The PDK used here is IHP SG13G2 with a modified .lib file: the timing, capacitance and power values were changed, while the .lef, .gds and wire RC files are unchanged. All results below are for the modified .lib, and differ from what the original PDK gives.

`src/rtl/ifetch_pkg.sv`:
```
// ifetch_pkg: shared definitions for the ifetch_24 instruction fetcher.
//   - fetch FSM state encoding
//   - byte / instruction widths
//   - default fetch-timeout length
//   - helper mapping a read state to its byte offset from the pc
package ifetch_pkg;

    localparam int BYTE_W          = 8;
    localparam int INSTR_W         = 24;
    localparam int TIMEOUT_CYC_DEF = 15;

    typedef enum logic [2:0] {
        S_IDLE = 3'd0,
        S_RD_A = 3'd1,
        S_RD_B = 3'd2,
        S_RD_C = 3'd3,
        S_DONE = 3'd4
    } state_e;

    // Byte offset of the read issued in a given state. IDLE and DONE present
    // the plain pc on the address bus, so they map to zero.
    function automatic logic [BYTE_W-1:0] rd_offset(input state_e s);
        case (s)
            S_RD_B:  return 8'd1;
            S_RD_C:  return 8'd2;
            default: return 8'd0;
        endcase
    endfunction

endpackage

```
`src/rtl/ifetch_24_if.sv`:
```
// ifetch_24_if: byte-wide memory read bus between the fetcher and memory.
//   mem_addr [7:0] : byte address of the current read (fetcher -> memory)
//   mem_rd         : read request, held until mem_ack  (fetcher -> memory)
//   mem_data [7:0] : read data, valid while mem_ack=1  (memory -> fetcher)
//   mem_ack        : read completion, may be same-cycle (memory -> fetcher)
// Modports: master = fetcher side, slave = memory side.
interface ifetch_24_if;

    logic [ifetch_pkg::BYTE_W-1:0] mem_addr;
    logic                          mem_rd;
    logic [ifetch_pkg::BYTE_W-1:0] mem_data;
    logic                          mem_ack;

    modport master (output mem_addr, output mem_rd, input mem_data, input mem_ack);
    modport slave  (input mem_addr, input mem_rd, output mem_data, output mem_ack);

endinterface

```
`src/rtl/fetch_wdog.sv`:
```
// fetch_wdog: watchdog for a pending memory read.
//   clk, rst  : clock, synchronous active-high reset
//   i_active  : a read is outstanding (fetcher in a RD_* state)
//   i_ack     : the outstanding read completes this cycle
//   o_tmo     : this is the TIMEOUT_CYC-th consecutive un-acked read cycle
// The counter restarts on every ack, whenever no read is outstanding, and
// right after it fires.
module fetch_wdog #(
    parameter int TIMEOUT_CYC = ifetch_pkg::TIMEOUT_CYC_DEF
) (
    input  logic clk,
    input  logic rst,
    input  logic i_active,
    input  logic i_ack,
    output logic o_tmo
);
    localparam int CNT_W = $clog2(TIMEOUT_CYC + 1);

    logic [CNT_W-1:0] r_cnt;

    // r_cnt holds the number of un-acked cycles already seen, so the current
    // cycle is number r_cnt+1.
    assign o_tmo = i_active && !i_ack && (r_cnt == CNT_W'(TIMEOUT_CYC - 1));

    always_ff @(posedge clk) begin
        if (rst || !i_active || i_ack || o_tmo) begin
            r_cnt <= '0;
        end else begin
            r_cnt <= r_cnt + 1'b1;
        end
    end

endmodule

```
`src/rtl/ifetch_24.sv`:
```
// ifetch_24: fetches one 24-bit SUBLEQ instruction {A,B,C} as three byte
// reads at pc, pc+1, pc+2 (mod 256), then strobes it into the instruction
// register and advances pc by 3.
//   CLK, RST          : clock, synchronous active-high reset
//   start             : begin a fetch (IDLE only)
//   pc_load, pc_in    : load pc from pc_in (IDLE only; may combine with start)
//   bus               : memory read bus (ifetch_24_if.master)
//   instr_out [23:0]  : last fetched instruction, A=[23:16] B=[15:8] C=[7:0]
//   EN                : one-cycle load strobe, high in DONE
//   busy              : high outside IDLE
//   pc_out [7:0]      : current program counter
//   err               : sticky fetch-timeout flag
// Optional feature: define FETCH_TIMEOUT_EN to abort a read that goes
// TIMEOUT_CYC cycles without ack (sets err, back to IDLE, pc unchanged).
// Without it reads wait forever and err is tied low.
module ifetch_24
    import ifetch_pkg::*;
#(
    parameter int TIMEOUT_CYC = TIMEOUT_CYC_DEF
) (
    input  logic               CLK,
    input  logic               RST,
    input  logic               start,
    input  logic               pc_load,
    input  logic [BYTE_W-1:0]  pc_in,
    ifetch_24_if.master        bus,
    output logic [INSTR_W-1:0] instr_out,
    output logic               EN,
    output logic               busy,
    output logic [BYTE_W-1:0]  pc_out,
    output logic               err
);

    state_e                r_state, w_next;
    logic [BYTE_W-1:0]     r_pc;
    logic [2*BYTE_W-1:0]   r_shadow;   // A and B bytes, held until C arrives
    logic [INSTR_W-1:0]    r_instr;
    logic                  w_rd_active;

    assign w_rd_active = (r_state == S_RD_A) || (r_state == S_RD_B) || (r_state == S_RD_C);

`ifdef FETCH_TIMEOUT_EN
    logic w_tmo;
    logic r_err;

    fetch_wdog #(.TIMEOUT_CYC(TIMEOUT_CYC)) u_wdog (
        .clk      (CLK),
        .rst      (RST),
        .i_active (w_rd_active),
        .i_ack    (bus.mem_ack),
        .o_tmo    (w_tmo)
    );

    assign err = r_err;
`else
    assign err = 1'b0;
`endif

    always_comb begin
        w_next       = r_state;
        bus.mem_rd   = w_rd_active;
        bus.mem_addr = r_pc + rd_offset(r_state);
        case (r_state)
            S_IDLE: if (start)       w_next = S_RD_A;
            S_RD_A: if (bus.mem_ack) w_next = S_RD_B;
            S_RD_B: if (bus.mem_ack) w_next = S_RD_C;
            S_RD_C: if (bus.mem_ack) w_next = S_DONE;
            S_DONE:                  w_next = S_IDLE;
            default:                 w_next = S_IDLE;
        endcase
`ifdef FETCH_TIMEOUT_EN
        if (w_tmo) w_next = S_IDLE;
`endif
    end

    always_ff @(posedge CLK) begin
        if (RST) begin
            r_state  <= S_IDLE;
            r_pc     <= '0;
            r_shadow <= '0;
            r_instr  <= '0;
        end else begin
            r_state <= w_next;
            case (r_state)
                S_IDLE: if (pc_load)     r_pc <= pc_in;
                S_RD_A: if (bus.mem_ack) r_shadow[15:8] <= bus.mem_data;
                S_RD_B: if (bus.mem_ack) r_shadow[7:0]  <= bus.mem_data;
                // instr_out only ever changes here, on entry to DONE
                S_RD_C: if (bus.mem_ack) r_instr <= {r_shadow, bus.mem_data};
                S_DONE: r_pc <= r_pc + 8'd3;
                default: ;
            endcase
        end
    end

`ifdef FETCH_TIMEOUT_EN
    always_ff @(posedge CLK) begin
        if (RST)        r_err <= 1'b0;
        else if (w_tmo) r_err <= 1'b1;
    end
`endif

    assign instr_out = r_instr;
    assign EN        = (r_state == S_DONE);
    assign busy      = (r_state != S_IDLE);
    assign pc_out    = r_pc;

endmodule
```
`src/flat_wrapper.sv`:
```
// flat-port wrapper written by rule: the top's interface ports become plain ports
module ifetch_24_flat import ifetch_pkg::*;
#(
    parameter int TIMEOUT_CYC = TIMEOUT_CYC_DEF
)
  (CLK, RST, start, pc_load, pc_in, instr_out, EN, busy, pc_out, err, bus_mem_addr, bus_mem_rd, bus_mem_data, bus_mem_ack);
  ifetch_24_if bus_i ();
  input  logic CLK;
  input  logic RST;
  input  logic start;
  input  logic pc_load;
  input  logic [BYTE_W-1:0] pc_in;
  output logic [INSTR_W-1:0] instr_out;
  output logic EN;
  output logic busy;
  output logic [BYTE_W-1:0] pc_out;
  output logic err;
  output wire logic [$bits(bus_i.mem_addr)-1:0] bus_mem_addr;
  output wire logic [$bits(bus_i.mem_rd)-1:0] bus_mem_rd;
  input wire logic [$bits(bus_i.mem_data)-1:0] bus_mem_data;
  input wire logic [$bits(bus_i.mem_ack)-1:0] bus_mem_ack;
  assign bus_mem_addr = bus_i.mem_addr;
  assign bus_mem_rd = bus_i.mem_rd;
  assign bus_i.mem_data = bus_mem_data;
  assign bus_i.mem_ack = bus_mem_ack;
  ifetch_24 #(.TIMEOUT_CYC(TIMEOUT_CYC)) u_core (.CLK(CLK), .RST(RST), .start(start), .pc_load(pc_load), .pc_in(pc_in), .bus(bus_i), .instr_out(instr_out), .EN(EN), .busy(busy), .pc_out(pc_out), .err(err));
endmodule
```
`config.mk`:
```
export PLATFORM = ihp-sg13g2
export DESIGN_NAME = ifetch_24_flat
export DESIGN_NICKNAME = d
export VERILOG_FILES = /design/src/rtl/ifetch_pkg.sv /design/src/rtl/ifetch_24_if.sv /design/src/rtl/fetch_wdog.sv /design/src/rtl/ifetch_24.sv /design/src/flat_wrapper.sv
export SDC_FILE = /design/constraint.sdc
export NUM_CORES = 1
export LEC_CHECK = 0
export ABC_AREA = 1
export BUFFER_PORTS_ARGS = -buffer_cell sg13g2_buf_2
export CAP_MARGIN = 30
export CORE_AREA = 22 22 111 122
export DETAILED_ROUTE_END_ITERATION = 8
export DIE_AREA = 0 0 133 144
export HOLD_SLACK_MARGIN = 0.08
export LIB_FILES = /design/modified/sg13g2_stdcell_typ_1p20V_25C.lib
export MAX_ROUTING_LAYER = Metal4
export PLACE_DENSITY = 0.9
export SYNTH_ARGS = -nofsm -noshare
export SYNTH_HDL_FRONTEND = slang
export SYNTH_HIERARCHICAL = 1
export SYNTH_SLANG_ARGS = --single-unit
```
`constraint.sdc`:
```
create_clock -name CLK -period 1.45 [get_ports CLK]
set_clock_uncertainty 0.1 [all_clocks]
set_input_delay 0 -clock CLK [delete_from_list [all_inputs] [get_ports CLK]]
set_output_delay 0 -clock CLK [all_outputs]
set_load 0.1 [all_outputs]
```
`ihp-sg13g2_excerpts/config.mk`:
```
# From ihp-sg13g2/config.mk (excerpt)
# The design's config.mk overrides what is set with ?=.
export DONT_USE_CELLS += \
sg13g2_lgcp_1 \
sg13g2_sighold \
sg13g2_slgcp_1 \
sg13g2_dfrbp_2
export IO_PLACER_V ?= Metal2
export IO_PLACER_H ?= Metal3
export CORE_MARGIN ?= 17.5
export PLACE_DENSITY ?= 0.65
export MIN_ROUTING_LAYER    ?= Metal2
export MAX_ROUTING_LAYER    ?= Metal5
```
`ihp-sg13g2_excerpts/tech.lef`:
```
# From ihp-sg13g2/lef/sg13g2_tech.lef (excerpt)
LAYER Metal2
  TYPE ROUTING ;
  DIRECTION VERTICAL ;
  PITCH 0.48 ;
  WIDTH 0.20 ;
END Metal2
LAYER Metal3
  TYPE ROUTING ;
  DIRECTION HORIZONTAL ;
  PITCH 0.42 ;
  WIDTH 0.20 ;
END Metal3
LAYER Metal4
  TYPE ROUTING ;
  DIRECTION VERTICAL ;
  PITCH 0.48 ;
  WIDTH 0.20 ;
END Metal4
LAYER Metal5
  TYPE ROUTING ;
  DIRECTION HORIZONTAL ;
  PITCH 0.42 ;
  WIDTH 0.20 ;
END Metal5
# From ihp-sg13g2/lef/sg13g2_stdcell.lef (excerpt)
SITE CoreSite
  CLASS CORE ;
  SIZE 0.48 BY 3.78 ;
END CoreSite
```
`ihp-sg13g2_excerpts/setRC.tcl`:
```
# From ihp-sg13g2/setRC.tcl (excerpt)
# Resistance in kohm and capacitance in pF, per um of wire. Final timing uses extracted values instead.
set_layer_rc -layer Metal2 -resistance 2.53519E-03 -capacitance 1.69121E-04
set_layer_rc -layer Metal3 -resistance 1.54329E-03 -capacitance 1.82832E-04
set_layer_rc -layer Metal4 -resistance 6.31424E-04 -capacitance 1.66454E-04
set_layer_rc -layer Metal5 -resistance 6.84051E-04 -capacitance 8.57431E-05
set_wire_rc -signal -resistance 2.07259E-03 -capacitance 1.73072E-04
set_wire_rc -clock -resistance 2.48603E-03 -capacitance 1.44812E-04
```
`ihp-sg13g2_excerpts/modified/cells.lib`:
```
/* modified .lib (not the original values) */
/* Excerpt of the modified library that the flow read. Cells: for some kinds of gate, the type with
   the most instances after synthesis of run 1. Some cells of the worst setup path after layout of
   run 1 are included. Some of that path's arcs have their delay table, with only the index points
   near the path's slews and loads. Where several tables fit an arc's edges, the slowest sets its
   delay; tables that set no delay on this path are left out. The other tables are samples, cut to
   their first index points. Other cells, attributes and tables are omitted. */
/* /design/modified/sg13g2_stdcell_typ_1p20V_25C.lib (modified) */
library (sg13g2_stdcell_typ_1p20V_25C) {
  delay_model : table_lookup;
  capacitive_load_unit (1,pf);
  leakage_power_unit : "1pW";
  time_unit : "1ns";
  voltage_unit : "1V";
  nom_voltage : 1.2;
  power_lut_template (POWER_7x7ds1) {
    variable_1 : input_transition_time;
    variable_2 : total_output_net_capacitance;
  }
  lu_table_template (TIMING_DELAY_7x7ds1) {
    variable_1 : input_net_transition;
    variable_2 : total_output_net_capacitance;
  }
  power_lut_template (passive_POWER_7x1ds1) {
    variable_1 : input_transition_time;
  }
  cell (sg13g2_a21oi_1) {
    area : 9.072;
    cell_leakage_power : 113.332;
    pin (Y) {
      direction : "output";
      function : "!((A1*A2)+B1)";
      timing () {
        related_pin : "A1";
        timing_sense : negative_unate;
        timing_type : combinational;
        cell_rise (TIMING_DELAY_7x7ds1) {
          index_1 ("0.0186, 0.0966");
          index_2 ("0.001, 0.0234");
          values ( \
            "0.0656743, 0.250184", \
            "0.101707, 0.295627" \
          );
        }
      }
      internal_power () {
        related_pin : "B1";
        rise_power (POWER_7x7ds1) {
          index_1 ("0.0186, 0.0966");
          index_2 ("0.001, 0.0234");
          values ( \
            "0.00112444, 0.00134879", \
            "0.00109463, 0.00122401" \
          );
        }
      }
    }
    pin (A1) {
      direction : "input";
      capacitance : 0.00310434;
      rise_capacitance : 0.0030755;
      fall_capacitance : 0.00313318;
    }
    pin (A2) {
      direction : "input";
      capacitance : 0.00314097;
      rise_capacitance : 0.00318869;
      fall_capacitance : 0.00309325;
    }
    pin (B1) {
      direction : "input";
      capacitance : 0.00296464;
      rise_capacitance : 0.00303726;
      fall_capacitance : 0.00289202;
    }
  }
  cell (sg13g2_and2_1) {
    area : 9.072;
    cell_leakage_power : 194.03;
    pin (X) {
      direction : "output";
      function : "(A*B)";
      timing () {
        related_pin : "A";
        timing_sense : positive_unate;
        timing_type : combinational;
        cell_rise (TIMING_DELAY_7x7ds1) {
          index_1 ("0.0186, 0.0966, 0.174");
          index_2 ("0.001, 0.0234, 0.039");
          values ( \
            "0.0570158, 0.116171, 0.153755", \
            "0.084699, 0.144691, 0.18221", \
            "0.102865, 0.163568, 0.201281" \
          );
        }
      }
    }
    pin (A) {
      direction : "input";
      capacitance : 0.00223745;
      rise_capacitance : 0.00223905;
      fall_capacitance : 0.00223585;
    }
    pin (B) {
      direction : "input";
      capacitance : 0.00223179;
      rise_capacitance : 0.00227876;
      fall_capacitance : 0.00218481;
    }
  }
  cell (sg13g2_buf_1) {
    area : 7.2576;
    cell_leakage_power : 190.848;
    pin (X) {
      direction : "output";
      function : "A";
    }
    pin (A) {
      direction : "input";
      capacitance : 0.00233129;
      rise_capacitance : 0.00236151;
      fall_capacitance : 0.00230107;
    }
  }
  cell (sg13g2_buf_2) {
    area : 9.072;
    pin (X) {
      direction : "output";
      function : "A";
      timing () {
        related_pin : "A";
        timing_sense : positive_unate;
        timing_type : combinational;
        cell_rise (TIMING_DELAY_7x7ds1) {
          index_1 ("0.0186, 0.0966, 0.174");
          index_2 ("0.001, 0.0468");
          values ( \
            "0.044294, 0.0996996", \
            "0.0738716, 0.130131", \
            "0.0930091, 0.150439" \
          );
        }
      }
    }
    pin (A) {
      direction : "input";
      capacitance : 0.00269784;
      rise_capacitance : 0.00274289;
      fall_capacitance : 0.00265279;
    }
  }
  cell (sg13g2_dfrbpq_1) {
    area : 48.9888;
    cell_leakage_power : 428.833;
    pin (Q) {
      direction : "output";
      function : "IQ";
    }
    pin (CLK) {
      direction : "input";
      capacitance : 0.00324053;
      rise_capacitance : 0.00347414;
      fall_capacitance : 0.00296797;
      internal_power () {
        rise_power (passive_POWER_7x1ds1) {
          index_1 ("0.0186, 0.0966");
          values ( \
            "0.00905838, 0.00874161" \
          );
        }
      }
    }
    pin (D) {
      direction : "input";
      capacitance : 0.00166096;
      rise_capacitance : 0.00164915;
      fall_capacitance : 0.00167277;
    }
    pin (RESET_B) {
      direction : "input";
      capacitance : 0.00595139;
      rise_capacitance : 0.00596301;
      fall_capacitance : 0.0059417;
    }
    ff (IQ,IQN) {
      clear : "RESET_B'";
      clocked_on : "CLK";
      next_state : "D";
    }
  }
  cell (sg13g2_dfrbpq_2) {
    area : 50.8032;
    pin (Q) {
      direction : "output";
      function : "IQ";
      timing () {
        related_pin : "CLK";
        timing_sense : non_unate;
        timing_type : rising_edge;
        cell_rise (TIMING_DELAY_7x7ds1) {
          index_1 ("0.0186, 0.0966, 0.174");
          index_2 ("0.001, 0.0468, 0.078");
          values ( \
            "0.219397, 0.313411, 0.370473", \
            "0.268587, 0.362588, 0.419607", \
            "0.302237, 0.396217, 0.453183" \
          );
        }
      }
    }
    pin (CLK) {
      direction : "input";
      capacitance : 0.0032515;
      rise_capacitance : 0.00348551;
      fall_capacitance : 0.00297848;
    }
    pin (D) {
      direction : "input";
      capacitance : 0.00166524;
      rise_capacitance : 0.0016536;
      fall_capacitance : 0.00167689;
    }
    pin (RESET_B) {
      direction : "input";
      capacitance : 0.00600294;
      rise_capacitance : 0.00601506;
      fall_capacitance : 0.00599285;
    }
    ff (IQ,IQN) {
      clear : "RESET_B'";
      clocked_on : "CLK";
      next_state : "D";
    }
  }
  cell (sg13g2_inv_1) {
    area : 5.4432;
    cell_leakage_power : 57.9629;
    pin (Y) {
      direction : "output";
      function : "!(A)";
    }
    pin (A) {
      direction : "input";
      capacitance : 0.0026954;
      rise_capacitance : 0.00274405;
      fall_capacitance : 0.00264677;
    }
  }
  cell (sg13g2_inv_4) {
    area : 10.8864;
    pin (Y) {
      direction : "output";
      function : "!(A)";
      timing () {
        related_pin : "A";
        timing_sense : negative_unate;
        timing_type : combinational;
        cell_fall (TIMING_DELAY_7x7ds1) {
          index_1 ("0.0186, 0.0966");
          index_2 ("0.001, 0.0936, 0.156");
          values ( \
            "0.0182164, 0.080768, 0.119776", \
            "0.0358179, 0.131798, 0.174234" \
          );
        }
      }
    }
    pin (A) {
      direction : "input";
      capacitance : 0.0105478;
      rise_capacitance : 0.010737;
      fall_capacitance : 0.0103586;
    }
  }
  cell (sg13g2_nand2_1) {
    area : 7.2576;
    cell_leakage_power : 146.242;
    pin (Y) {
      direction : "output";
      function : "!(A*B)";
    }
    pin (A) {
      direction : "input";
      capacitance : 0.00259734;
      rise_capacitance : 0.00263488;
      fall_capacitance : 0.0025598;
    }
    pin (B) {
      direction : "input";
      capacitance : 0.00268031;
      rise_capacitance : 0.00278643;
      fall_capacitance : 0.00257418;
    }
  }
  cell (sg13g2_nand2_2) {
    area : 10.8864;
    pin (Y) {
      direction : "output";
      function : "!(A*B)";
      timing () {
        related_pin : "A";
        timing_sense : negative_unate;
        timing_type : combinational;
        cell_fall (TIMING_DELAY_7x7ds1) {
          index_1 ("0.0186, 0.0966, 0.174, 0.3294");
          index_2 ("0.001, 0.0468");
          values ( \
            "0.0302573, 0.140051", \
            "0.053044, 0.185175", \
            "0.0659007, 0.224369", \
            "0.0832057, 0.286035" \
          );
        }
      }
    }
    pin (A) {
      direction : "input";
      capacitance : 0.00503246;
      rise_capacitance : 0.0051158;
      fall_capacitance : 0.00494913;
    }
    pin (B) {
      direction : "input";
      capacitance : 0.00514182;
      rise_capacitance : 0.00535708;
      fall_capacitance : 0.00492655;
    }
  }
  cell (sg13g2_nor2_1) {
    area : 7.2576;
    cell_leakage_power : 98.679;
    pin (Y) {
      direction : "output";
      function : "!(A+B)";
    }
    pin (A) {
      direction : "input";
      capacitance : 0.00288865;
      rise_capacitance : 0.00286157;
      fall_capacitance : 0.00291572;
    }
    pin (B) {
      direction : "input";
      capacitance : 0.00277311;
      rise_capacitance : 0.00284313;
      fall_capacitance : 0.00270307;
    }
  }
  cell (sg13g2_nor2b_2) {
    area : 12.7008;
    pin (Y) {
      direction : "output";
      function : "!(A+!B_N)";
      timing () {
        related_pin : "A";
        timing_sense : negative_unate;
        timing_type : combinational;
        cell_rise (TIMING_DELAY_7x7ds1) {
          index_1 ("0.0186, 0.0966, 0.174, 0.3294");
          index_2 ("0.001, 0.0468, 0.078");
          values ( \
            "0.0384024, 0.208648, 0.321365", \
            "0.0641316, 0.252804, 0.365696", \
            "0.077129, 0.294778, 0.40928", \
            "0.0951892, 0.36708, 0.493541" \
          );
        }
      }
    }
    pin (A) {
      direction : "input";
      capacitance : 0.00538807;
      rise_capacitance : 0.00553658;
      fall_capacitance : 0.00523956;
    }
    pin (B_N) {
      direction : "input";
      capacitance : 0.00254645;
      rise_capacitance : 0.00258877;
      fall_capacitance : 0.00250412;
    }
  }
  cell (sg13g2_o21ai_1) {
    area : 9.072;
    cell_leakage_power : 195.026;
    pin (Y) {
      direction : "output";
      function : "!((A1+A2)*B1)";
      timing () {
        related_pin : "B1";
        timing_sense : negative_unate;
        timing_type : combinational;
        when : "(!A1 * A2)";
        cell_fall (TIMING_DELAY_7x7ds1) {
          index_1 ("0.0186, 0.0966");
          index_2 ("0.001, 0.0234");
          values ( \
            "0.0317538, 0.130438", \
            "0.0533714, 0.171501" \
          );
        }
      }
      internal_power () {
        related_pin : "B1";
        rise_power (POWER_7x7ds1) {
          index_1 ("0.0186, 0.0966, 0.174");
          index_2 ("0.001, 0.0234");
          values ( \
            "0.00112199, 0.00146223", \
            "0.00102038, 0.00130586", \
            "0.00111862, 0.00121003" \
          );
        }
      }
    }
    pin (A1) {
      direction : "input";
      capacitance : 0.00394471;
      rise_capacitance : 0.00405309;
      fall_capacitance : 0.00383634;
    }
    pin (A2) {
      direction : "input";
      capacitance : 0.0039085;
      rise_capacitance : 0.00412722;
      fall_capacitance : 0.00368978;
    }
    pin (B1) {
      direction : "input";
      capacitance : 0.00375527;
      rise_capacitance : 0.00386056;
      fall_capacitance : 0.00364998;
    }
  }
  cell (sg13g2_or2_2) {
    area : 10.8864;
    cell_leakage_power : 166.438;
    pin (X) {
      direction : "output";
      function : "(A+B)";
      timing () {
        related_pin : "A";
        timing_sense : positive_unate;
        timing_type : combinational;
        cell_rise (TIMING_DELAY_7x7ds1) {
          index_1 ("0.0186, 0.0966, 0.174");
          index_2 ("0.001, 0.0468, 0.078");
          values ( \
            "0.0565908, 0.117459, 0.154565", \
            "0.0919037, 0.153425, 0.190516", \
            "0.116027, 0.17937, 0.2164" \
          );
        }
      }
    }
    pin (A) {
      direction : "input";
      capacitance : 0.00228416;
      rise_capacitance : 0.00227326;
      fall_capacitance : 0.00229507;
    }
    pin (B) {
      direction : "input";
      capacitance : 0.00212378;
      rise_capacitance : 0.00217251;
      fall_capacitance : 0.00207503;
    }
  }
  cell (sg13g2_tiehi) {
    area : 7.2576;
    cell_leakage_power : 72.5826;
    pin (L_HI) {
      direction : "output";
      function : "1";
    }
  }
  cell (sg13g2_xnor2_1) {
    area : 14.5152;
    cell_leakage_power : 344.738;
    pin (Y) {
      direction : "output";
      function : "!(A^B)";
      timing () {
        related_pin : "B";
        timing_sense : non_unate;
        timing_type : combinational;
        cell_rise (TIMING_DELAY_7x7ds1) {
          index_1 ("0.0186, 0.0966");
          index_2 ("0.001, 0.0234");
          values ( \
            "0.0560966, 0.21445", \
            "0.0897725, 0.257305" \
          );
        }
      }
    }
    pin (A) {
      direction : "input";
      capacitance : 0.00601532;
      rise_capacitance : 0.00605083;
      fall_capacitance : 0.0059798;
    }
    pin (B) {
      direction : "input";
      capacitance : 0.00544449;
      rise_capacitance : 0.00546728;
      fall_capacitance : 0.0054217;
    }
  }
}
```
(results with the modified .lib)
---- Yosys cells after proc, flatten, opt, wreduce, memory -nomap -nowiden ----
Index checks and enable logic that the tools add are counted.
word-level totals
  register bits ........................... 51
  input port bits ......................... 21
  output and inout bits ................... 44
  logic and storage cells ................. 34
cells by class
  add/sub/neg operators ................... 2
  equality and inequality tests ........... 9
  multiplexer cells ....................... 8
  reductions and logical operators ........ 10
operator list
  kind                                                                    count
  8-bit case mux with 2 select lines                                      1
  3-bit 2-to-1 mux                                                        4
  3-bit case mux with 4 select lines                                      1
  2-bit inequality test (second input constant)                           5
  8-bit by 2-bit adder with 8-bit output                                  1
  8-bit by 2-bit adder with 8-bit output (second input constant)          1
  8-bit 2-to-1 mux                                                        1
  2-bit AND reduction                                                     4
  3-bit by 2-bit equality test with 1-bit output (second input constant)  2
  2-bit case mux with 2 select lines                                      1
  4-bit AND reduction                                                     1
  3-bit by 1-bit equality test with 1-bit output (second input constant)  1
  3-bit equality test (second input constant)                             1
  3-bit zero test                                                         1
  3-bit nonzero test                                                      1
  1-bit logical OR                                                        2
  2-bit nonzero test                                                      1

---- Logic depth before layout (Yosys ltp) ----
Gate-level depths: netlist of run 1.
  word-level depth ........................ 3
  mapped depth ............................ 9

---- Least setup slack after synthesis of run 1 ----
Ideal clock, no wire load.
  path type ............................... flip-flop to output port
  start ................................... reg u_core.r_pc[0] (netlist: u_core/pc_out[0])
  end ..................................... out bus_mem_addr[6]
  arrival time ............................ 2136 ps
  slack ................................... -786 ps
  cell stages (with the launch flop) ...... 7
  path buffers ............................ 0
  cell sequence ........................... dfrbpq_1 o21ai_1 nor2b_2 nand2_2 nor2b_2 a21oi_1 nor2b_1
on the way
  word-level cells in the longest chain between the ends .. 1
ends and longest elaborated chain
  item                                    line                source
  from (decl)                             ifetch_24.sv:35     logic [BYTE_W-1:0] r_pc;
  from (signal assigned)                  ifetch_24.sv:85     S_IDLE: if (pc_load) r_pc <= pc_in;
  from (signal assigned)                  ifetch_24.sv:90     S_DONE: r_pc <= r_pc + 8'd3;
  8-bit by 2-bit adder with 8-bit output  ifetch_24.sv:62     bus.mem_addr = r_pc + rd_offset(r_state);
  to (decl)                               flat_wrapper.sv:18  output wire logic [$bits(bus_i.mem_addr)-1:0] bus_mem_addr;
No other way between the ends.

---- Worst setup path after layout of run 1 ----
  start ................................... reg u_core.r_state[1]
  end ..................................... out bus_mem_addr[5]
on the way
  word-level cells in the longest chain between the ends .. 3
ends and longest elaborated chain
  item                                            line              source
  from (decl)                                     ifetch_24.sv:34   state_e r_state, w_next;
  from (signal assigned)                          ifetch_24.sv:83   r_state <= w_next;
  3-bit by 2-bit equality test with 1-bit output  ifetch_pkg.sv:23  case (s)
  2-bit case mux with 2 select lines (*)          ifetch_pkg.sv:23
  8-bit by 2-bit adder with 8-bit output (*)      ifetch_24.sv:62
Mark *: on every way between the ends. The rest lies on a longest branch, timed or not.

---- Use of the excerpt's cells after synthesis of run 1 ----
cells by type
  library cell     count  total area (um^2)
  dfrbpq_1         51     2498.4
  a21oi_1          49     444.5
  o21ai_1          48     435.5
  inv_1            35     190.5
  nand2_1          19     137.9
  buf_1            12     87.1
  nor2_1           11     79.8
  xnor2_1          7      101.6
  inv_4            4      43.5
  nand2_2          3      32.7
  buf_2            3      27.2
  nor2b_2          2      25.4
  and2_1           2      18.1
  or2_2            1      10.9
  tiehi            1      7.3
  other types (9)  29     277.6
  total            277    4418.0

---- Worst setup path after layout of run 1, arc by arc ----
Loads are pin plus wire capacitance. Wire resistance can move a delay away from a plain table lookup.
start of the path
  path type ............................... flip-flop to output port
  launch clock arrival .................... 0.1805 ns
arcs
  library cell  arc     edge in and out  wire delay to the input (ns)  slew at the input (ns)  fanout  load capacitance (pF)  arc delay (ns)
  dfrbpq_2      CLK->Q  rise->rise       0.0000                        0.0435                  2       0.0192                 0.2723
  inv_4         A->Y    rise->fall       0.0005                        0.0674                  2       0.0102                 0.0375
  nor2_2        B->Y    fall->rise       0.0001                        0.0244                  2       0.0095                 0.0735
  o21ai_1       B1->Y   rise->fall       0.0001                        0.0713                  2       0.0152                 0.1172
  nor2b_2       A->Y    fall->rise       0.0003                        0.1129                  2       0.0118                 0.1125
  nand2_2       A->Y    rise->fall       0.0001                        0.0975                  2       0.0111                 0.0823
  nor2b_2       A->Y    fall->rise       0.0001                        0.0610                  4       0.0183                 0.1203
  buf_2         A->X    rise->rise       0.0002                        0.1189                  2       0.0098                 0.0903
  nand2_2       A->Y    rise->fall       0.0000                        0.0278                  1       0.0094                 0.0534
  xnor2_1       B->Y    fall->rise       0.0001                        0.0482                  1       0.0089                 0.1261
  buf_4         A->X    rise->rise       0.0002                        0.1227                  1       0.1036                 0.1627
end of the path
  arrival time ............................ 1.4320 ns
  data required time ...................... 1.3500 ns
  slack ................................... -0.0820 ns

(results with the modified .lib)
==> results of run 1 <==
==> worst max-delay path, stage by stage, from the launching register on <==
cell	delay, ns
dfrbpq_2	0.27
inv_4	0.04
nor2_2	0.07
o21ai_1	0.12
nor2b_2	0.11
nand2_2	0.08
nor2b_2	0.12
buf_2	0.09
nand2_2	0.05
xnor2_1	0.13
buf_4	0.16
==> routing by layer <==
layer / up-vias / wire [um]
Metal5: - / 0
Metal1: 1241 / -
Metal3: 73 / 3970
Metal4: 0 / 281
Metal2: 1082 / 5720
==> through the flow <==
stage,setup TNS [ns],total power [uW],std cells,utilization [%]
6_report,-0.201,4180,449,70.7
5_1_grt,-0.654,4340,449,70.7
4_1_cts,-0.0807,4160,449,70.4
3_5_place_dp,0,3440,404,63.0
3_3_place_gp,0,3400,404,63.0
2_1_floorplan,-2.68,3110,327,-
==> synth_stat cells, drive strengths merged (3+ instances only) <==
cell	instances
nor3	3
nor2	13
xnor2	7
nor2b	7
nand3	10
dfrbpq	51
buf	15
inv	39
o21ai	48
a21oi	49
nand2b	3
nand2	22
==> path summary, 6_finish.rpt <==
| path | start | endpoint | slack, ns | cells after the start |
|---|---|---|---|---|
| max | u_core/r_state[1] | bus_mem_addr[5] | -0.08 | 10 |
| min | RST | u_core/r_state[2] | 0.16 | 3 |
| max reg2reg | u_core/r_state[1] | u_core/r_state[1] | 0.07 | 9 |
| min reg2reg | u_core/instr_out[6] | u_core/instr_out[6] | 0.28 | 2 |
==> layout make-up <==
type / count / share of cell area [%]
clock buffers: 16 / 3.53
multi-input cells: 170 / 26.0
flip-flops and latches: 51 / 40.7
repair buffers: 121 / 19.8
tie cells: 52 / 6.11
inverters: 39 / 3.82
==> cells by family after synthesis <==
| group | share of synthesized area (%) |
|---|---|
| compound gates | 20.2 |
| simple gates | 12.8 |
| buf+inv | 7.89 |
| flops | 56.6 |
| xor+xnor | 2.30 |
| other cells | 0.329 |
==> power breakdown <==
part | internal [uW] | switching [uW] | total (uW)
Sequential | 1830 | 102 | 1930
Combinational | 327 | 1270 | 1590
Clock | 307 | 343 | 650
==> timing repair <==
action | 4_1_cts | 5_1_grt
gates cloned | 0 | 0
endpoints found under the setup margin | 4 | 8
setup buffers | 10 | 5
resized for setup | 7 | 7
hold buffers | 19 | 0
pin swaps | 1 | 3
endpoints found under the hold margin | 34 | 0
==> registers in the layout (all words and copies together) (netlist names) <==
signal and cells:
u_core/instr_out 24, u_core/pc_out 8, u_core/r_shadow 16, u_core/r_state 3
==> impl_metrics.tcl, run 1 <==
set metrics [dict create \
    status "finished, violations left" \
    violations "setup timing" \
    path_clk_slew_ns 0.04 \
    synth_area_per_cell_um2 15.9 \
    grt_usage_pct 9.73 \
    ant_nets 0 \
    dpl-instance-area_mm2 0.00550 \
    nNetsFinal 465 \
    dieArea_mm2 0.0192 \
    tightest_slew_ns 0.212 \
    grt.overflow.total 0 \
    die_x_um 133 \
    start_kind "flop" \
    grt_max_degree 9 \
    num_antenna_cells 0 \
    start_util_pct 50.6 \
    critical_path_required_ns 1.35 \
    hold_ws_ns 0.164 \
    synth_top_area_share_pct 56.6 \
    final_area_mm2 0.00617 \
    synth_seq_cells 51 \
    clockBufferDepth 2 \
    first_global_vias 2302 \
    synth_cell_type_count 24 \
    cts.sinks 51 \
    finalHoldViolCount 0 \
    die_h_um 144 \
    grt_busiest_layer "Metal2" \
    relSlewSlack_pct 91.6 \
    gr-usage-metal2_pct 19.3 \
    path_class "flop to output pin" \
    seqCellArea_mm2 0.00251 \
    synth_ff_type "dfrbpq_1" \
    cts_tree "done" \
    synthesis.instances 277 \
    multiInputGateArea_mm2 0.00161 \
    drc 0 \
    power_per_cell_area_mw_per_mm2 677 \
    leakagePower_uw 0.256 \
    wl_mm 9.98 \
    cts_inserted_buffers 9 \
    final_cell_mix "65 x buf_2, 51 x tiehi, 48 x o21ai_1, 48 x a21oi_1, 43 x dfrbpq_1" \
    vdd.ir_drop.worst_v 0.00731 \
    cap_violations 0 \
    final_common_cell "buf_2" \
    clock_latency_ns 0.18 \
    fillers 417 \
    port_buffers 63 \
    fin_crit_sh_pct 106 \
    core_area_mm2 0.00873 \
    taps 0 \
    min_period_ns 1.53 \
    h-tree-depth 3 \
    routedWlPerCell_um 22.2 \
    rows 26 \
    setup_viol 4 \
    dr_total_vias 2396 \
    syn_area_mm2 0.00442 \
    vias_per_cell 5.34 \
    cts_root_buf "buf_4" \
    first_iter_violations 159 \
    drive_gt1_share_pct 25.8 \
    max_freq_ghz 0.653 \
    end_kind "output pin" \
    place_congestion 0.662 \
    ys_top_cells_by_area "dfrbpq_1 57%, a21oi_1 10%, o21ai_1 9.9%" \
    drv_fanout 0 \
    io_pins 65 \
    metal4_usage_pct 0 \
    yosysSeqAreaShare_pct 56.6 \
    grt_pass1_wl_mm 15.2 \
    hold_class "input port to flop" \
    synth_warnings 4 \
    crit_arrival_ns 1.43 \
    slew_viol_final 0 \
    antenna_found_initial 0 \
    synth_top_area_cell "dfrbpq_1" \
    drtPass1Iterations 4 \
    hpwl_mm 7.71 \
    cp_max_fo 4 \
    postLayoutSetupSlackWorst_ns -0.0820 \
    rsz0062_at_grt "yes" \
    area_delta_synth_final_pct 39.7 \
    dp_slack_ns 0.0104 \
    use_metal3_pct 9.86 \
]
No activity file was read; power rests on OpenSTA's default activity.
==> run 2, diff against run 1 <==
==> constraint.sdc (replaced) <==
create_clock -name CLK -period 1.45 [get_ports CLK]
set_clock_uncertainty 0.1 [all_clocks]
set_input_delay 0.145 -clock CLK [delete_from_list [all_inputs] [get_ports CLK]]
set_output_delay 0.145 -clock CLK [all_outputs]
set_load 0.1 [all_outputs]
(results with the modified .lib)
==> run 2 against run 1 <==
Fmax is 2.5% lower. Critical path depth stayed put. Flip-flop and latch count stayed put. Clock-buffer cell count stayed put. Register-to-register slack better by 0.05 ns. Critical endpoint is now bus_mem_addr[6]. The run still ends with setup timing unresolved. Via count is 6.8% lower. Utilization is 3.2 points lower. Wire length is 5.7% lower. Critical path type unchanged.
==> impl_metrics.tcl, run 2 (synthesis results as in run 1) <==
set metrics [dict create \
    first_global_vias 2272 \
    relSlewSlack_pct 90.6 \
    slew_viol_final 0 \
    leakagePower_uw 0.262 \
    start_util_pct 50.6 \
    dr_total_vias 2232 \
    r2r_start "u_core/r_state[0]" \
    reg2reg_depth 7 \
    seqPwrFrac_pct 46.7 \
    p_total_uw 4140 \
    wl_mm 9.41 \
    min_period_ns 1.57 \
    comb_power_share_pct 37.6 \
    multiInputGateArea_mm2 0.00159 \
    hold_ws_ns 0.105 \
    rows 26 \
    port_buffers 63 \
    largest_register_ffs 24 \
    first_iter_violations 131 \
    rsz0062_at_grt "yes" \
    cap_violations 0 \
    final_area_mm2 0.00589 \
    cts_inserted_buffers 9 \
    hold_class "input port to flop" \
    end_kind "output pin" \
    final_cell_mix "61 x buf_2, 51 x tiehi, 49 x a21oi_1" \
    reg2reg_slack_ns 0.12 \
    cp_max_fo 5 \
    setup_tns_ns -0.391 \
    start_kind "flop" \
    core_area_mm2 0.00873 \
    power_per_cell_area_mw_per_mm2 702 \
    vdd.ir_drop.worst_v 0.00536 \
    drtPass1Iterations 4 \
    crit_path_start "u_core/r_state[1]" \
    max_freq_ghz 0.636 \
    hpwl_mm 7.49 \
    internal_power_uw 2450 \
    vias_per_cell 5.20 \
    num_antenna_cells 0 \
    die_x_um 133 \
    grt_pass1_wl_mm 14.5 \
    final_common_cell "buf_2" \
    taps 0 \
    fillers 455 \
    cts_root_buf "buf_4" \
    routedWlPerCell_um 21.9 \
    grt.overflow.total 0 \
    cts_tree "done" \
    fin_crit_sh_pct 108 \
    min_from "bus_mem_data[1]" \
    critPathCapture "bus_mem_addr[6]" \
    postLayoutSetupSlackWorst_ns -0.122 \
    place_congestion 0.666 \
    dieArea_mm2 0.0192 \
    ant_nets 0 \
    dpl-instance-area_mm2 0.00556 \
    clockBufferDepth 2 \
    grt_max_degree 9 \
    seqCellArea_mm2 0.00251 \
    antenna_found_initial 0 \
    area_delta_synth_final_pct 33.3 \
    critical_path_required_ns 1.21 \
    clock_latency_ns 0.19 \
    tightest_slew_ns 0.237 \
    final_util_pct 67.5 \
    io_pins 65 \
    status "finished, violations left" \
    p_sw_share_pct 40.8 \
    reg2reg_to "u_core/pc_out[0]" \
    power_frac_clock_pct 15.7 \
    die_h_um 144 \
    drc 0 \
    grt_usage_pct 9.39 \
    path_class "flop to output pin" \
    h-tree-depth 3 \
    p_sw_uw 1690 \
    nNetsFinal 445 \
    drv_fanout 0 \
    cts.sinks 51 \
    setup_viol 4 \
    finalHoldViolCount 0 \
    violations "setup timing" \
    drive_gt1_share_pct 25.9 \
    path_clk_slew_ns 0.05 \
    crit_arrival_ns 1.33 \
]
-- run 2: changes by cell type in the layout (fill, tap and decap cells not counted) --
cell	previous run	this run
a21oi_1	48	49
dlygate4sd3_1	19	3
buf_2	65	61
a21oi_2	1	0
nor3_2	2	1
inv_1	34	33
inv_2	1	2
buf_1	34	32
nand2_2	9	7
nand2_1	13	15
nor3_1	1	2
buf_8	2	4
-- run 2: critical path, stage by stage, from the launching register on --
cell and delay, ns:
dfrbpq_2 0.26, inv_4 0.04, nor2_2 0.07, o21ai_1 0.10, nor2b_2 0.10, nand2_2 0.08, nor2b_2 0.07, buf_4 0.09
nand3_1 0.09, nor2b_2 0.15, buf_8 0.09
-- run 2: power groups by stage --
stage / registers (uW) / clock network [uW] / logic (uW)
after floorplan: 2330 / 0 / 784
after global placement: 1940 / 0 / 1500
after detailed placement: 1950 / 0 / 1530
after CTS: 1930 / 675 / 1560
after global routing: 1950 / 724 / 1650
final: 1930 / 648 / 1560
-- run 2: final cells by class --
| type | instances | share of cell area, % |
|---|---|---|
| Clock buffer | 16 | 3.70 |
| Inverter | 39 | 4.04 |
| Tie cell | 52 | 6.41 |
| Sequential cell | 51 | 42.7 |
| Timing Repair Buffer | 101 | 16.3 |
| Multi-Input combinational cell | 170 | 26.9 |
-- run 2: per-stage QoR --
stage	instances	setup slack, ns
final	429	-0.122
after global routing	429	-0.248
after CTS	432	-0.118
after detailed placement	404	-0.0291
after global placement	404	0.0412
after floorplan	327	-0.565
-- run 2: metal layers --
metal   vias to the layer above  global-route usage (%)  wire length, um
Metal1                     1206                       -                -
Metal2                      986                    17.9             5220
Metal3                       40                    10.0             3990
Metal4                        0                  0.0713              199
Metal5                        -                       -                0
-- run 2: worst min-delay path by stage --
stage	end	slack [ns]	depth (start not counted)
after global routing	u_core/r_shadow[9]	0.08	3
final	u_core/r_shadow[9]	0.11	3
after detailed placement	u_core/pc_out[2]	0.23	2
after floorplan	u_core/pc_out[0]	0.12	1
after global placement	u_core/r_state[2]	0.22	2
after CTS	u_core/r_shadow[9]	0.09	3
-- run 2: timing repair --
action,4_1_cts,5_1_grt
cloned,0,0
setup buffers,9,3
pin swaps,1,0
hold buffers,3,0
resized for setup,2,3
endpoints found under the setup margin,5,17
endpoints found under the hold margin,6,0
==> run 3, diff against run 2 <==
Settings changed: BUFFER_PORTS_ARGS -buffer_cell sg13g2_buf_2 to unset, CORE_AREA 22 22 111 122 to 22 22 105 116, DIE_AREA 0 0 133 144 to 0 0 127 138, DONT_BUFFER_PORTS set to 1.
(results with the modified .lib)
==> run 3 against run 2 <==
Clock power is 0.8% higher. Clock-buffer cell count unchanged. Critical path depth stayed put. Power grew 1.6%. The flow still finishes with violations (setup timing). Non-clock buffer count down 5. First-iteration DRC count is 63% higher. Highest routed layer unchanged.
==> impl_metrics.tcl, run 3 (synthesis results as in run 1) <==
set metrics [dict create \
    antenna_found_initial 0 \
    cts_tree "done" \
    power_per_cell_area_mw_per_mm2 709 \
    cap_violations 0 \
    first_iter_violations 213 \
    rsz0062_at_grt "yes" \
    slew_viol_final 0 \
    finalHoldViolCount 0 \
    route.metal3.wl_mm 4.02 \
    wl_metal4_um 719 \
    cts_root_buf "buf_4" \
    critical_path_required_ns 1.21 \
    leakagePower_uw 0.179 \
    final_cell_mix "64 x buf_1, 51 x tiehi, 48 x o21ai_1" \
    fin_crit_sh_pct 108 \
    die_h_um 138 \
    grt_usage_pct 11.5 \
    area_delta_synth_final_pct 34.2 \
    hold_ws_ns 0.0881 \
    dr_total_vias 2420 \
    die_x_um 127 \
    p_sw_uw 1740 \
    finalNonFillerCells 424 \
    grt_pass1_wl_mm 16.2 \
    vdd.ir_drop.worst_v 0.00639 \
    cp_max_fo 5 \
    status "finished, violations left" \
    rows 24 \
    ant_nets 0 \
    place_inst 385 \
    core_area_mm2 0.00749 \
    place_congestion 0.665 \
    start_util_pct 59.0 \
    drtPass1Iterations 4 \
    drv_fanout 0 \
    num_antenna_cells 0 \
    clockBufferDepth 2 \
    p_sw_share_pct 41.5 \
    io_pins 65 \
    relSlewSlack_pct 84.2 \
    power_frac_clock_pct 15.5 \
    path_class "flop to output pin" \
    vias_per_cell 5.71 \
    seqPwrFrac_pct 45.7 \
    drc 0 \
    largest_register_ffs 24 \
    final_common_cell "buf_1" \
    cts_inserted_buffers 9 \
    max_freq_ghz 0.639 \
    setup_tns_ns -0.390 \
    internal_power_uw 2460 \
    h-tree-depth 3 \
    postLayoutSetupSlackWorst_ns -0.116 \
    violations "setup timing" \
    port_buffers 0 \
    crit_arrival_ns 1.32 \
    routedWlPerCell_um 24.6 \
    wl_metal2_mm 5.71 \
    taps 0 \
    hold_class "input port to flop" \
    end_kind "output pin" \
    grt.overflow.total 0 \
    comb_power_share_pct 38.8 \
    drive_gt1_share_pct 17.7 \
    cts.sinks 51 \
    start_kind "flop" \
    clock_latency_ns 0.18 \
    grt_max_degree 9 \
    tightest_slew_ns 0.395 \
    first_global_vias 2284 \
    wl_mm 10.4 \
    path_clk_slew_ns 0.04 \
    hpwl_mm 7.91 \
    setup_viol 4 \
    min_period_ns 1.57 \
    nNetsFinal 440 \
    dieArea_mm2 0.0175 \
    final_util_pct 79.2 \
]
run 3: critical path, cell delays in order (launching register included):
cell and delay [ns]:
dfrbpq_2 0.26, inv_4 0.03, nor2_2 0.07, o21ai_1 0.11, nor2b_2 0.10, nand2_2 0.08, nor2b_2 0.06, buf_2 0.09
nand3_1 0.10, nor2b_2 0.15, buf_8 0.09
run 3: layout make-up:
cell class                      count  area (um^2)
Inverter                           39          240
Timing Repair Buffer               96          962
Fill cell                         299         1560
Sequential cell                    51         2510
Multi-Input combinational cell    170         1620
Tie cell                           52          377
Clock buffer                       16          218
run 3: repair_timing:
item,CTS,global route
gates resized for setup,8,16
hold endpoints to repair,30,0
pin swaps,0,5
hold buffers,11,0
setup endpoints to repair,5,43
setup buffers,13,8
run 3: final timing paths:
| check | startpoint | cells after the start | endpoint | slack [ns] |
|---|---|---|---|---|
| worst max-delay path | u_core/r_state[1] | 10 | bus_mem_addr[6] | -0.12 |
| worst min-delay path | bus_mem_data[5] | 2 | u_core/r_shadow[5] | 0.09 |
| worst max register to register | u_core/r_state[1] | 10 | u_core/pc_out[3] | 0.04 |
| worst min register to register | u_core/instr_out[4] | 2 | u_core/instr_out[4] | 0.29 |
run 3: through the flow:
step | power [uW] | area [um^2] | setup slack [ns]
finish | 4200 | 5930 | -0.116
global route | 4360 | 5930 | -0.247
CTS | 4170 | 5850 | -0.154
detailed placement | 3460 | 5340 | -0.0376
global placement | 3390 | 5340 | 0.0470
floorplan | 3110 | 4820 | -0.565
run 3: power by group through the flow:
stage	combinational, uW	sequential [uW]	clock [uW]
floorplan	784	2330	0
global placement	1470	1920	0
detailed placement	1520	1940	0
CTS	1590	1920	655
global route	1720	1940	707
finish	1630	1920	653
run 3: layer usage:
metal,track usage [%],part of all wire [%],up-vias
Metal1,-,-,1197
Metal2,23.6,55,1101
Metal3,10.9,38,122
Metal4,0.237,6.9,0
Metal5,-,0,-
